==> src/rtl/inst_type_stage_pkg.sv <==
// Shared instruction-set constants for the instruction classification stage.
// Holds the 4-bit opcodes, the 6-bit R-type function codes and the 3-bit
// INSTTYPE class codes used by the classifier, the FIFO and the event
// counters. Instruction fields: opcode = inst[15:12], func = inst[5:0].
package inst_type_stage_pkg;

  // Opcodes (inst[15:12])
  localparam logic [3:0] OPCODE_BNE   = 4'd0;
  localparam logic [3:0] OPCODE_BEQ   = 4'd1;
  localparam logic [3:0] OPCODE_BGZ   = 4'd2;
  localparam logic [3:0] OPCODE_BLZ   = 4'd3;
  localparam logic [3:0] OPCODE_ADI   = 4'd4;
  localparam logic [3:0] OPCODE_ORI   = 4'd5;
  localparam logic [3:0] OPCODE_LHI   = 4'd6;
  localparam logic [3:0] OPCODE_LWD   = 4'd7;
  localparam logic [3:0] OPCODE_SWD   = 4'd8;
  localparam logic [3:0] OPCODE_JMP   = 4'd9;
  localparam logic [3:0] OPCODE_JAL   = 4'd10;
  localparam logic [3:0] OPCODE_RTYPE = 4'd15;

  // R-type function codes (inst[5:0])
  localparam logic [5:0] FUNC_ADD = 6'd0;
  localparam logic [5:0] FUNC_SUB = 6'd1;
  localparam logic [5:0] FUNC_AND = 6'd2;
  localparam logic [5:0] FUNC_ORR = 6'd3;
  localparam logic [5:0] FUNC_NOT = 6'd4;
  localparam logic [5:0] FUNC_TCP = 6'd5;
  localparam logic [5:0] FUNC_SHL = 6'd6;
  localparam logic [5:0] FUNC_SHR = 6'd7;
  localparam logic [5:0] FUNC_JPR = 6'd25;
  localparam logic [5:0] FUNC_JRL = 6'd26;
  localparam logic [5:0] FUNC_WWD = 6'd28;
  localparam logic [5:0] FUNC_HLT = 6'd29;
  // All-ones function field is reserved as an explicit no-op
  localparam logic [5:0] FUNC_NOP = 6'b111111;

  // Instruction classes; the numeric value doubles as the counter index
  typedef enum logic [2:0] {
    INSTTYPE_RTYPE  = 3'd0,
    INSTTYPE_LOAD   = 3'd1,
    INSTTYPE_STORE  = 3'd2,
    INSTTYPE_BRANCH = 3'd3,
    INSTTYPE_JUMP   = 3'd4,
    INSTTYPE_OUTPUT = 3'd5,
    INSTTYPE_NOP    = 3'd6
  } insttype_e;

  localparam int INSTTYPE_COUNT = 7;

endpackage

==> src/rtl/inst_type_lane.sv <==
// Combinational classifier for one instruction lane.
// Ports:
//   opcode_i  - inst[15:12] of the lane
//   func_i    - inst[5:0] of the lane
//   en_i      - lane enable; a disabled lane always reports NOP
//   type_o    - INSTTYPE class code of the lane
module inst_type_lane
  import inst_type_stage_pkg::*;
(
  input  logic [3:0] opcode_i,
  input  logic [5:0] func_i,
  input  logic       en_i,
  output logic [2:0] type_o
);

  insttype_e laneType;

  // Opcode decides the class directly except for the R-type/immediate ALU
  // group, where the function field picks out jumps, output and no-ops.
  always_comb begin
    laneType = INSTTYPE_NOP;
    case (opcode_i)
      OPCODE_RTYPE, OPCODE_ADI, OPCODE_ORI: begin
        case (func_i)
          FUNC_JPR, FUNC_JRL: laneType = INSTTYPE_JUMP;
          FUNC_WWD:           laneType = INSTTYPE_OUTPUT;
          FUNC_NOP:           laneType = INSTTYPE_NOP;
          default:            laneType = INSTTYPE_RTYPE;
        endcase
      end
      OPCODE_LHI, OPCODE_LWD:                         laneType = INSTTYPE_LOAD;
      OPCODE_SWD:                                     laneType = INSTTYPE_STORE;
      OPCODE_BNE, OPCODE_BEQ, OPCODE_BGZ, OPCODE_BLZ: laneType = INSTTYPE_BRANCH;
      OPCODE_JMP, OPCODE_JAL:                         laneType = INSTTYPE_JUMP;
      default:                                        laneType = INSTTYPE_NOP;
    endcase
  end

  assign type_o = en_i ? laneType : INSTTYPE_NOP;

endmodule

==> src/rtl/inst_type_stage.sv <==
// Instruction classification pipeline stage.
// Classifies LANES 16-bit instructions per beat, buffers beats in a 2-entry
// FIFO with valid/ready handshakes on both sides, and keeps one saturating
// event counter per instruction class that advances on each output handshake.
// Ports:
//   clk, reset_n              - clock, synchronous active-low reset
//   in_valid/in_ready         - upstream handshake
//   in_inst, in_lane_en       - beat payload (lane k at in_inst[16k+15:16k])
//   out_valid/out_ready       - downstream handshake
//   out_inst, out_type        - FIFO head payload and per-lane class codes
//   out_lane_en               - FIFO head lane enables
//   flush                     - drop all buffered beats
//   cnt_clr                   - zero all class counters
//   cnt_sel, cnt_value        - counter select and its registered read value
module inst_type_stage
  import inst_type_stage_pkg::*;
#(
  parameter int LANES = 2,
  parameter int CNT_W = 16
) (
  input  logic                 clk,
  input  logic                 reset_n,
  input  logic                 in_valid,
  output logic                 in_ready,
  input  logic [LANES*16-1:0]  in_inst,
  input  logic [LANES-1:0]     in_lane_en,
  output logic                 out_valid,
  input  logic                 out_ready,
  output logic [LANES*16-1:0]  out_inst,
  output logic [LANES*3-1:0]   out_type,
  output logic [LANES-1:0]     out_lane_en,
  input  logic                 flush,
  input  logic                 cnt_clr,
  input  logic [2:0]           cnt_sel,
  output logic [CNT_W-1:0]     cnt_value
);

  typedef struct packed {
    logic [LANES*16-1:0] inst;
    logic [LANES-1:0]    laneEn;
    logic [LANES*3-1:0]  laneType;
  } entry_t;

  logic [LANES*3-1:0] pushType;
  entry_t             entry_q [2];
  entry_t             headEntry;
  logic               wrPtr_q, wrPtr_d;
  logic               rdPtr_q, rdPtr_d;
  logic [1:0]         occ_q, occ_d;
  logic               push, pop, countPop;

  logic [2:0]         incCount [INSTTYPE_COUNT];
  logic [CNT_W-1:0]   cnt_q    [INSTTYPE_COUNT];
  logic [CNT_W-1:0]   cnt_d    [INSTTYPE_COUNT];
  logic [CNT_W-1:0]   cntValue_q, cntValue_d;

  // Classification happens on the way in so the stored type travels with
  // its instruction and the output side is a plain register read.
  for (genvar k = 0; k < LANES; k++) begin : g_lane
    inst_type_lane u_lane (
      .opcode_i (in_inst[16*k+12 +: 4]),
      .func_i   (in_inst[16*k +: 6]),
      .en_i     (in_lane_en[k]),
      .type_o   (pushType[3*k +: 3])
    );
  end

  // Full FIFO refuses a push even if it is popping this cycle, and flush
  // blocks pushes so nothing slips in behind the discard.
  assign in_ready  = (occ_q != 2'd2) & ~flush;
  assign out_valid = (occ_q != 2'd0);
  assign push      = in_valid & in_ready;
  assign pop       = out_valid & out_ready;
  assign countPop  = pop & ~flush;

  assign headEntry   = entry_q[rdPtr_q];
  assign out_inst    = out_valid ? headEntry.inst     : '0;
  assign out_type    = out_valid ? headEntry.laneType : '0;
  assign out_lane_en = out_valid ? headEntry.laneEn   : '0;

  // Pointer and occupancy bookkeeping; flush empties the FIFO outright.
  always_comb begin
    occ_d   = occ_q;
    wrPtr_d = wrPtr_q;
    rdPtr_d = rdPtr_q;
    if (flush) begin
      occ_d   = 2'd0;
      wrPtr_d = 1'b0;
      rdPtr_d = 1'b0;
    end else begin
      if (push) wrPtr_d = ~wrPtr_q;
      if (pop)  rdPtr_d = ~rdPtr_q;
      case ({push, pop})
        2'b10:   occ_d = occ_q + 2'd1;
        2'b01:   occ_d = occ_q - 2'd1;
        default: occ_d = occ_q;
      endcase
    end
  end

  always_ff @(posedge clk) begin
    if (!reset_n) begin
      occ_q   <= 2'd0;
      wrPtr_q <= 1'b0;
      rdPtr_q <= 1'b0;
    end else begin
      occ_q   <= occ_d;
      wrPtr_q <= wrPtr_d;
      rdPtr_q <= rdPtr_d;
    end
  end

  // FIFO storage; push already implies no flush.
  always_ff @(posedge clk) begin
    if (!reset_n) begin
      for (int i = 0; i < 2; i++) entry_q[i] <= '0;
    end else if (push) begin
      entry_q[wrPtr_q] <= {in_inst, in_lane_en, pushType};
    end
  end

  // Per-class count of enabled lanes in the head beat. The enable is
  // checked explicitly because disabled lanes are stored as NOP and must
  // not be counted as NOPs.
  always_comb begin
    for (int t = 0; t < INSTTYPE_COUNT; t++) begin
      incCount[t] = 3'd0;
      for (int k = 0; k < LANES; k++) begin
        if (headEntry.laneEn[k] && (headEntry.laneType[3*k +: 3] == 3'(t)))
          incCount[t] = incCount[t] + 3'd1;
      end
    end
  end

  // Add with clamp at all-ones; the three guard bits cover the largest
  // per-beat increment even for very narrow counters.
  function automatic logic [CNT_W-1:0] satAdd(input logic [CNT_W-1:0] a,
                                              input logic [2:0] b);
    logic [CNT_W+2:0] sum;
    sum = {3'b000, a} + {{CNT_W{1'b0}}, b};
    if (sum[CNT_W+2:CNT_W] != 3'b000) return '1;
    return sum[CNT_W-1:0];
  endfunction

  // Clear beats any increment; a pop during flush is not counted.
  always_comb begin
    for (int t = 0; t < INSTTYPE_COUNT; t++) begin
      cnt_d[t] = cnt_q[t];
      if (cnt_clr)       cnt_d[t] = '0;
      else if (countPop) cnt_d[t] = satAdd(cnt_q[t], incCount[t]);
    end
  end

  // Read port; the one code outside the class range reads zero.
  always_comb begin
    cntValue_d = '0;
    if (cnt_sel < 3'(INSTTYPE_COUNT)) cntValue_d = cnt_q[cnt_sel];
  end

  always_ff @(posedge clk) begin
    if (!reset_n) begin
      for (int t = 0; t < INSTTYPE_COUNT; t++) cnt_q[t] <= '0;
      cntValue_q <= '0;
    end else begin
      for (int t = 0; t < INSTTYPE_COUNT; t++) cnt_q[t] <= cnt_d[t];
      cntValue_q <= cntValue_d;
    end
  end

  assign cnt_value = cntValue_q;

endmodule

==> config.mk <==
export PLATFORM = ihp-sg13g2
export DESIGN_NAME = inst_type_stage
export DESIGN_NICKNAME = d
export VERILOG_FILES = /design/src/rtl/inst_type_stage_pkg.sv /design/src/rtl/inst_type_lane.sv /design/src/rtl/inst_type_stage.sv
export SDC_FILE = /design/constraint.sdc
export NUM_CORES = 1
export LEC_CHECK = 0
export ABC_AREA = 1
export BUFFER_PORTS_ARGS = -buffer_cell sg13g2_buf_2
export CAP_MARGIN = 20
export CORE_ASPECT_RATIO = 0.7
export CORE_MARGIN = 35
export CORE_UTILIZATION = 27
export CTS_CLUSTER_DIAMETER = 150
export CTS_CLUSTER_SIZE = 5
export DETAILED_ROUTE_END_ITERATION = 12
export PLACE_DENSITY = 0.46
export SYNTH_ARGS = -nofsm -noshare
export SYNTH_HDL_FRONTEND = slang
export SYNTH_SLANG_ARGS = --single-unit
==> constraint.sdc <==
create_clock -name clk -period 1.8 [get_ports clk]
set_input_delay 0.09 -clock clk [delete_from_list [all_inputs] [get_ports clk]]
set_output_delay 0.09 -clock clk [all_outputs]
set_load 0.005 [all_outputs]
==> metrics.txt, run 1 <==
WL final=~50 mm; post-synth top area share=~48%; core box area=a little under 80000 µm²; Clock power frac=roughly 48%; RSZ-0062 raised after global routing=yes; share of post-route cells with drive strength above 1=around 17%; simple-gate area share of the yosys netlist=19.8%; Metal4 routed wirelength=between 400 and 500 µm; synth unique cells=33; sequential power share=around half; wire length per cell=25.8 µm; # Taps=0; non-filler instance count after layout=1905; vias per cell=approximately 5.4; fin crit period=between 1.5 and 2 ns; CP required=slightly below 2 ns; R2R cell count=14; run status=finished clean; post-synthesis compound-gate area fraction=19.7%; Sw Share=between 10% and 20%; Final setup viols=0; Cells after Synth=1456; Inserted Diodes=0; routability congestion estimate=roughly 0.46; startpoint types=flip-flop; period utilization=94.6%; first-pass GRT wire length=73.9 mm; Clock Tree Buf Depth=3; IR drop worst, VDD=between 10 and 15 mV; Area Overhead vs Synth=26.7%; dominant cells by area after synthesis=dfrbpq_1 48%, nand2_1 7.6%, o21ai_1 6.9%; xor/xnor share of the synthesized area=under 10%; CTS Sinks=between 200 and 250; P_leak=3290 nW; total CTS buffers=52; Ports=about 100; P_sw=approximately 2.2 mW; syn avg cell area=14.8 µm²; Root Driver=buf_16; First DRT Iteration DRCs=360; Total GRT Usage=5.09%; Nets=between 1500 and 2000; Syn. warnings=2; multiplexer share of the synthesized area=0%; Combinational Power Share=between 3 and 4%; crit path DAT=about 1.9 ns; Initial Util=27.7%; Slew headroom=roughly 84%; latest clock arrival within the worst-skew pair=roughly 0.27 ns; fill count=approximately 5100; max-fanout violation count=0; cell area after synthesis=21600 µm²; Worst Setup End Kind=flip-flop; TNS Setup=0 ns; die height=roughly 300 µm; DRC viols=0; htree depth=3; input/output buffers=100; Slew Limit Fails=0; measured slew at the worst slew-check pin=0.409 ns; R2R Path End=cnt_q[5][7]; vias in the first global route=around 11000; initial antenna violation count=0; clk_skew=0.00506 ns; register area=roughly 10000 µm²; CTS tree=done; main combinational cell family by area after synthesis=simple AND/OR/NAND/NOR gates; Metal2 Routed Length=between 20 and 30 mm; num rows=roughly 60; synthesized flop and latch total=213; post-DP HPWL=38.7 mm; hold crit path type=primary input to flip-flop; Critical Path Sink=cnt_q[5][7]; clk slew on worst S/H paths=roughly 0.020 ns; Die X=approximately 410 µm; die area=125000 µm²; R2R Setup Slk=~0.098 ns; max_cap viols=0; post-synth top area cell=dfrbpq_1; top_reg_cell synth=dfrbpq_1; largest net degree at the start of global routing=9; Vias=between 10000 and 15000; area of the multi-input gates=around 9100 µm²; crit-path max FO=8; register area share after synthesis=between 40% and 50%; Fmax achieved=0.588 GHz; final hold vios=0; gr ovfl total=0; Metal3 wire len=~23 mm; PD cells=approximately 490 nW/µm²; Post-DRT Antenna Nets=0; Pint=between 10 and 15 mW; Pre-antenna DRT Iters=4; placed insts=1808; WS Path Type=flip-flop to flip-flop
## synth_stat cells, types with 8 or more instances
library cell,number
nor2_1,88
buf_1,53
a221oi_1,34
and2_1,15
a21oi_2,59
nand3_1,40
nand2_1,226
buf_4,8
xnor2_1,38
and3_1,11
inv_1,192
nand2b_1,34
o21ai_1,163
nand2_2,34
a22oi_1,11
a21oi_1,135
buf_8,8
nor2_2,23
dfrbpq_1,213
buf_2,9
nor3_1,22
## state kept, by name, summed over array words and instances, names as in the netlist, named ones only
| signal | cells |
|---|---|
| cnt_value | 16 |
| wrPtr_q | 1 |
| occ_q | 2 |
| cnt_q | 112 |
| rdPtr_q | 1 |
| entry_q | 80 |
## worst min path at each step
stage	startpoint	endpoint	slack, ns	depth (start not counted)
5_1_grt	in_inst[1]	entry_q[0][9]	0.002	3
4_1_cts	in_inst[1]	entry_q[0][9]	0.00006	3
2_1_floorplan	in_lane_en[1]	entry_q[0][7]	0.20	2
3_3_place_gp	rdPtr_q	rdPtr_q	0.28	1
3_5_place_dp	entry_q[0][22]	entry_q[0][22]	0.28	2
6_report	in_inst[2]	entry_q[0][10]	0.05	3
## logic make-up after synthesis
kind of cell           count (synthesis)
flip-flops                           213
other                                  1
XOR/XNOR                              39
AND/OR/NAND/NOR                      512
AO/OA/AOI/OAI                        407
buffers and inverters                284
## stage by stage
step                      utilization (%)  total power, mW  area (µm²)  hold WS [ns]  setup WS [ns]
after global routing                 35.1             13.9       27300       0.00153        -0.0318
after global placement               31.1             7.04       24200         0.278         0.0138
after floorplan                         -             6.84       23100         0.198          0.293
final                                35.1             13.5       27300        0.0489         0.0980
after CTS                            34.9             13.6       27100     0.0000634        0.00544
after detailed placement             31.1             7.04       24200         0.282        -0.0351
## routing by layer
metal | global-route usage, % | vias to the layer above | share of wire, %
Metal5 | 0 | - | 0
Metal4 | 0.0200 | 0 | 0.92
Metal3 | 9.03 | 72 | 47
Metal2 | 11.5 | 4535 | 52
Metal1 | - | 5614 | -
## worst max-delay path: stages (launching register included)
cell and delay [ns]:
dfrbpq_2 0.22, buf_2 0.12, nand2_1 0.07, nand2_2 0.06, nand2_2 0.08, nor2_2 0.11
nand2_1 0.09, nand2_1 0.06, nand3_1 0.15, nor3_2 0.18, inv_2 0.06, nor2b_2 0.10
nand2_2 0.11, buf_8 0.12, a21oi_2 0.06
## layout make-up
type,instances,share of cell area (%)
Tie cell,213,5.66
Multi-Input combinational cell,958,33.4
Clock buffer,57,9.47
Timing Repair Buffer,259,8.98
Inverter,204,4.29
Clock inverter,1,0.0266
Sequential cell,213,38.2
## power groups by stage
stage | clock network, mW | logic, mW | registers [mW]
2_1_floorplan | 0 | 0.272 | 6.57
3_3_place_gp | 0 | 0.462 | 6.57
3_5_place_dp | 0 | 0.462 | 6.58
4_1_cts | 6.56 | 0.492 | 6.53
5_1_grt | 6.77 | 0.557 | 6.53
6_report | 6.46 | 0.487 | 6.53
## cell usage in the layout, fill, tap and decap left out, types with 6 or more instances in the layout
cell / n
a21oi_1: 135
a21oi_2: 59
a221oi_1: 34
a22oi_1: 11
and2_1: 15
and3_1: 11
buf_1: 109
buf_16: 57
buf_2: 115
buf_4: 7
buf_8: 8
dfrbpq_1: 212
dlygate4sd3_1: 20
inv_1: 192
inv_2: 6
nand2_1: 224
nand2_2: 36
nand2b_1: 34
nand3_1: 40
nand4_1: 6
nor2_1: 83
nor2_2: 28
nor3_1: 22
o21ai_1: 163
tiehi: 213
xnor2_1: 38
## timing repair
item,4_1_cts,5_1_grt
resized for setup,1,14
setup endpoints to repair,9,112
setup buffers,1,18
pin swaps,0,10
endpoints found under the hold margin,36,0
hold buffers,20,0
Note: power is estimated with default switching activity, not from simulation.
==> inputs of run 2 (changes only) <==
Settings changed: ABC_AREA 1 to 0, BUFFER_PORTS_ARGS -buffer_cell sg13g2_buf_2 to -buffer_cell sg13g2_buf_1.
==> metrics.txt, run 2 <==
CTS Sinks=213 (unchanged); Bufs and invs on worst path=4 (+1); Fmax achieved=0.590 GHz (+0.49%); WL final=53.7 mm (+9.1%); Total GRT Usage=5.33% (+0.24 points); dominant cells by area after synthesis=dfrbpq_1 46%, a21oi_1 5.3%, buf_1 4.0%; DRC viols=0 (unchanged); htree depth=3 (unchanged); clk_skew=0.00863 ns (+0.00357 ns); Root Driver=buf_16; register area share after synthesis=46.1% (-2.3 points); core box area=82400 µm² (+5.9%); Syn. warnings=2 (unchanged); Fin Hold WS=0.0463 ns (-0.00265 ns); slowest library cell on the worst path=o21ai_1; synth unique cells=36 (+9.1%); share of post-route cells with drive strength above 1=7.10% (-10 points); hold crit path type=primary input to flip-flop; Final setup viols=0 (unchanged); delay-heaviest family, CP=compound AO/OA/AOI/OAI gates; clk slew on worst S/H paths=0.02 ns (about the same); most frequent cells in the layout=249 x buf_1, 213 x tiehi, 212 x dfrbpq_1; final hold vios=0 (unchanged); cell area after synthesis=22700 µm² (+5.1%); total CTS buffers=52 (unchanged); routability congestion estimate=0.469 (+2.6%); PD cells=477 nW/µm² (-3.5%); max-fanout violation count=0 (unchanged); input/output buffers=100 (unchanged); synthesized flop and latch total=213 (unchanged); First DRT Iteration DRCs=489 (+36%); syn avg cell area=15.5 µm² (+4.7%); top_reg_cell synth=dfrbpq_1; max_cap viols=0 (unchanged); R2R Setup Slk=0.11 ns (about the same); first-pass GRT wire length=81.4 mm (+10%); startpoint types=flip-flop; initial antenna violation count=0 (unchanged); period utilization=94.1% (-0.46 points); largest net degree at the start of global routing=9 (unchanged); crit-path max FO=8 (unchanged); Ports=101 (unchanged); die height=312 µm (+1.9%); fill count=5426 (+7.1%); IR drop worst, VDD=8.99 mV (-28%); post-synth top area cell=dfrbpq_1; vias per cell=5.90 (+9.9%); # Taps=0 (unchanged); R2R cell count=10 (-4); Synth top cells by count=213 x dfrbpq_1, 133 x a21oi_1, 129 x inv_1; WS Path Type=flip-flop to flip-flop; CP cell instances=buf_8 > buf_8 > nand2b_1 > o21ai_1 > nand2_2 > a221oi_1 > buf_4 > buf_2 > nand3_1 > a221oi_1; CP required=1.93 ns (-0.02 ns); Die X=416 µm (+2.1%); register with the most flip-flops=cnt_q; post-DP HPWL=42.0 mm (+8.6%); max incr delay on CP=0.24 ns (+0.02 ns); Slew headroom=84.8% (+1.1 points); latest clock arrival within the worst-skew pair=0.28 ns (about the same); CTS tree=done; num rows=63 (+3.3%); die area=130000 µm² (+4.1%); measured slew at the worst slew-check pin=0.381 ns (-0.0279 ns); Cells after Synth=1462 (+0.41%); run status=finished clean; Inserted Diodes=0 (unchanged); fin crit period=1.69 ns (-0.00823 ns); Post-DRT Antenna Nets=0 (unchanged); Worst Hold Launch=in_inst[3]; Worst Hold Path Cells=3 (unchanged); max reg flops=112 (unchanged); WHS Endpoint=entry_q[1][11]; post-synth top area share=46.1% (-2.3 points); Slew Limit Fails=0 (unchanged); R2R Path End=cnt_q[5][8]; Vias=11200 (+9.7%); Initial Util=27.5% (-0.22 points); gr ovfl total=0 (unchanged); vias in the first global route=11600 (+7.8%); most common cell after layout, fill and taps aside=buf_1; Area Overhead vs Synth=24.6%; P_leak=3500 nW (+6.4%); Pre-antenna DRT Iters=4 (unchanged); RSZ-0062 raised after global routing=yes; Worst Setup End Kind=flip-flop; crit path DAT=1.83 ns (-0.02 ns); wire length per cell=28.2 µm (+9.3%); top-count cell post-synth=dfrbpq_1; Clock Tree Buf Depth=3 (unchanged); Nets=1941 (-0.15%); TNS Setup=0 ns (unchanged)
==> run 2: cell types whose count changed after synthesis, moves of 35 or more <==
cell,change
inv_1,-63
buf_1,+71
a21oi_2,-59
nand2_1,-109
nor2_1,-39
nand3_1,+35
o21ai_1,-94
and4_1,+42
a22oi_1,+64
nor3_1,+36
==> run 2: stage by stage <==
stage / util (%) / std cells / total power, mW / worst slack (ns) / instance area [µm²]
6_report: 34.2 / 1902 / 13.4 / 0.106 / 28200
3_5_place_dp: 30.4 / 1804 / 7.01 / -0.0491 / 25100
5_1_grt: 34.2 / 1902 / 13.8 / -0.0526 / 28200
2_1_floorplan: - / 1674 / 6.85 / 0.208 / 24200
3_3_place_gp: 30.4 / 1804 / 7.01 / -0.0183 / 25100
4_1_cts: 33.9 / 1884 / 13.5 / 0.00620 / 28000
==> run 2: worst max-delay path by stage <==
| stage | startpoint | to | slack (ns) | cells after the start |
|---|---|---|---|---|
| final | flip-flop | cnt_q[5][8] | 0.11 | 10 |
| after global placement | flip-flop | cnt_q[5][8] | -0.02 | 9 |
| after detailed placement | flip-flop | cnt_q[5][6] | -0.05 | 8 |
| after global routing | flip-flop | cnt_q[5][6] | -0.05 | 9 |
| after floorplan | flip-flop | cnt_q[2][11] | 0.21 | 10 |
| after CTS | flip-flop | cnt_q[5][8] | 0.006 | 11 |
==> run 2: tightest hold or removal path: cells and delay by family <==
kind	cells	cell delay, ns
buffers and inverters	2	0.13
AO/OA/AOI/OAI	1	0.07
==> run 2: cell type report <==
cell class / count / area (µm²) / share of cell area (%)
clock buffer: 57 / 2590 / 9.16
clock inverter: 1 / 7.26 / 0.0257
inverter: 129 / 702 / 2.49
multi-input combinational: 964 / 10200 / 36.0
sequential: 213 / 10400 / 37.0
tie: 213 / 1550 / 5.48
timing repair buffer: 325 / 2770 / 9.82
==> run 2: per-layer routing <==
layer / GRT usage, % / vias to the layer above / wire length (µm)
Metal1: - / 5981 / -
Metal2: 12.3 / 5111 / 28200
Metal3: 9.25 / 123 / 24900
Metal4: 0 / 0 / 560
Metal5: 0 / - / 0
==> run 2: power by group <==
group / switching, mW / internal [mW] / total (mW)
Sequential: 0.0247 / 6.49 / 6.51
Clock: 1.86 / 4.59 / 6.45
Combinational: 0.301 / 0.180 / 0.481
==> run 2: kinds of logic (layout without fill, tap and decap cells) <==
kind of cell / after synthesis / in the layout / synth area share (%)
buffers and inverters: 284 / 512 / 9.12
XOR/XNOR: 29 / 29 / 1.86
other: 1 / 213 / 0.0320
AO/OA/AOI/OAI: 343 / 343 / 15.8
flip-flops: 213 / 213 / 46.1
AND/OR/NAND/NOR: 566 / 566 / 23.6
multiplexers: 26 / 26 / 3.49
==> run 2: what timing repair did <==
action,4_1_cts,5_1_grt
endpoints found under the setup margin,14,97
hold endpoints to repair,27,0
setup buffers,7,18
resized for setup,8,20
hold buffers,15,0
pin swaps,4,15
==> inputs of run 3 (changes only) <==
Settings changed: PLACE_DENSITY 0.46 to 0.42.
==> metrics.txt, run 3 (synthesis results as in run 2) <==
run status=finished clean; initial antenna violation count=0 (unchanged); Worst Hold Launch=in_inst[19]; crit path DAT=1.90 ns (+0.07 ns); register with the most flip-flops=cnt_q; htree depth=3 (unchanged); die height=312 µm (unchanged); gr ovfl total=0 (unchanged); share of post-route cells with drive strength above 1=7.60% (+0.51 points); Final setup viols=0 (unchanged); Nets=1946 (+0.26%); total CTS buffers=52 (unchanged); fin crit period=1.77 ns (+0.0791 ns); area of the multi-input gates=10200 µm² (+0.20%); Root Driver=buf_16; end-of-flow core utilization=34.4% (+0.17 points); post-DP HPWL=43.4 mm (+3.3%); first-pass GRT wire length=83.0 mm (+1.9%); hold crit path type=primary input to flip-flop; WS Path Type=flip-flop to flip-flop; Worst Setup End Kind=flip-flop; CTS tree=done; Ports=101 (unchanged); input/output buffers=100 (unchanged); crit-path max FO=8 (unchanged); setup ws final=0.0271 ns (-0.0791 ns); CTS Sinks=213 (unchanged); Clock Tree Buf Depth=3 (unchanged); Area Overhead vs Synth=25.2%; Inserted Diodes=0 (unchanged); R2R Path End=cnt_q[5][5]; IR drop worst, VDD=6.88 mV (-23%); P_leak=3500 nW (about the same); clk slew on worst S/H paths=0.02 ns (about the same); max reg flops=112 (unchanged); latest clock arrival within the worst-skew pair=0.28 ns (about the same); Fmax achieved=0.564 GHz (-4.5%); wire length per cell=29.1 µm (+3.2%); R2R cell count=11 (+1); max incr delay on CP=0.19 ns (-0.05 ns); R2R Setup Slk=0.03 ns (-0.08 ns); final hold vios=0 (unchanged); fin area=28400 µm² (+0.48%); most common cell after layout, fill and taps aside=buf_1; final total power=13.5 mW (+0.38%); period utilization=98.5% (+4.4 points); vias in the first global route=11700 (+0.15%); Total GRT Usage=5.46% (+0.13 points); Worst Hold Path Cells=3 (unchanged); Post-DRT Antenna Nets=0 (unchanged); First DRT Iteration DRCs=592 (+21%); Pre-antenna DRT Iters=4 (unchanged); Slew Limit Fails=0 (unchanged); slowest library cell on the worst path=dfrbpq_2; Slew headroom=78.6% (-6.2 points); # Taps=0 (unchanged); most frequent cells in the layout=248 x buf_1, 213 x tiehi, 212 x dfrbpq_1; register area=10400 µm² (unchanged); CP cell instances=nand2b_2 > buf_1 > o21ai_1 > buf_2 > nand4_1 > buf_2 > a221oi_1 > buf_4 > buf_8 > nand3_1 > a221oi_1; vias per cell=5.88 (-0.30%); largest net degree at the start of global routing=9 (unchanged); Initial Util=27.5% (unchanged); Metal4 routed wirelength=420 µm (-25%); fill count=5397 (-0.53%); pre-CTS setup slack=-0.0371 ns (+0.0120 ns); Metal2 Routed Length=28.3 mm (+0.49%); core box area=82400 µm² (unchanged); WHS Endpoint=entry_q[0][27]; routability congestion estimate=0.458 (-2.5%); PD cells=476 nW/µm² (-0.10%); measured slew at the worst slew-check pin=0.535 ns (+0.154 ns); WL final=55.5 mm (+3.4%); dpl cell area=25100 µm² (+0.18%); Die X=416 µm (unchanged); DRC viols=0 (unchanged); CP required=1.93 ns (about the same); max_cap viols=0 (unchanged); num rows=63 (unchanged); max-fanout violation count=0 (unchanged); startpoint types=flip-flop; die area=130000 µm² (unchanged); Vias=11200 (-0.036%); clk_skew=0.00896 ns (+0.000331 ns); Metal3 wire len=26.8 mm (+7.4%)
==> run 3: through the flow <==
| stage | TNS [ns] | instances | hold WS (ns) |
|---|---|---|---|
| after floorplan | 0 | 1674 | 0.201 |
| after global placement | 0 | 1797 | 0.283 |
| after detailed placement | -0.132 | 1797 | 0.280 |
| after CTS | 0 | 1876 | 0.00209 |
| after global routing | -0.178 | 1907 | 0.0305 |
| final | 0 | 1907 | 0.0577 |
==> run 3: area by class of cell <==
cell class	count	area share, %
sequential	213	36.8
multi-input combinational	964	35.9
timing repair buffer	330	10.2
clock buffer	57	9.12
tie	213	5.45
inverter	129	2.48
clock inverter	1	0.0256
==> run 3: worst max-delay path by stage <==
stage,depth (start not counted),end,slack (ns)
2_1_floorplan,10,cnt_q[2][11],0.21
3_3_place_gp,10,cnt_q[5][11],0.006
3_5_place_dp,10,cnt_q[5][11],-0.04
4_1_cts,11,cnt_q[2][11],0.004
5_1_grt,10,cnt_q[5][11],-0.03
6_report,11,cnt_q[5][5],0.03
==> run 3: repair_timing <==
| action | 4_1_cts | 5_1_grt |
|---|---|---|
| pin swaps | 2 | 19 |
| endpoints found under the hold margin | 29 | 0 |
| hold buffers | 15 | 0 |
| setup buffers | 6 | 31 |
| gates resized for setup | 5 | 25 |
| endpoints found under the setup margin | 13 | 109 |
==> run 3: layer usage <==
layer	GRT usage, %	part of all wire [%]
Metal5	0	0.016
Metal4	0.0159	0.76
Metal3	9.95	48
Metal2	12.0	51
==> run 3: report_power, final <==
part           switching [mW]  internal (mW)  total, mW
combinational           0.308          0.183      0.490
sequential             0.0242           6.49       6.51
clock                    1.90           4.59       6.50
==> run 3: critical path, delay by kind of cell, from the launching register on <==
kind / cells / cell delay [ns]
AND/OR/NAND/NOR: 3 / 0.37
AO/OA/AOI/OAI: 3 / 0.45
flip-flops: 1 / 0.19
buffers and inverters: 5 / 0.63
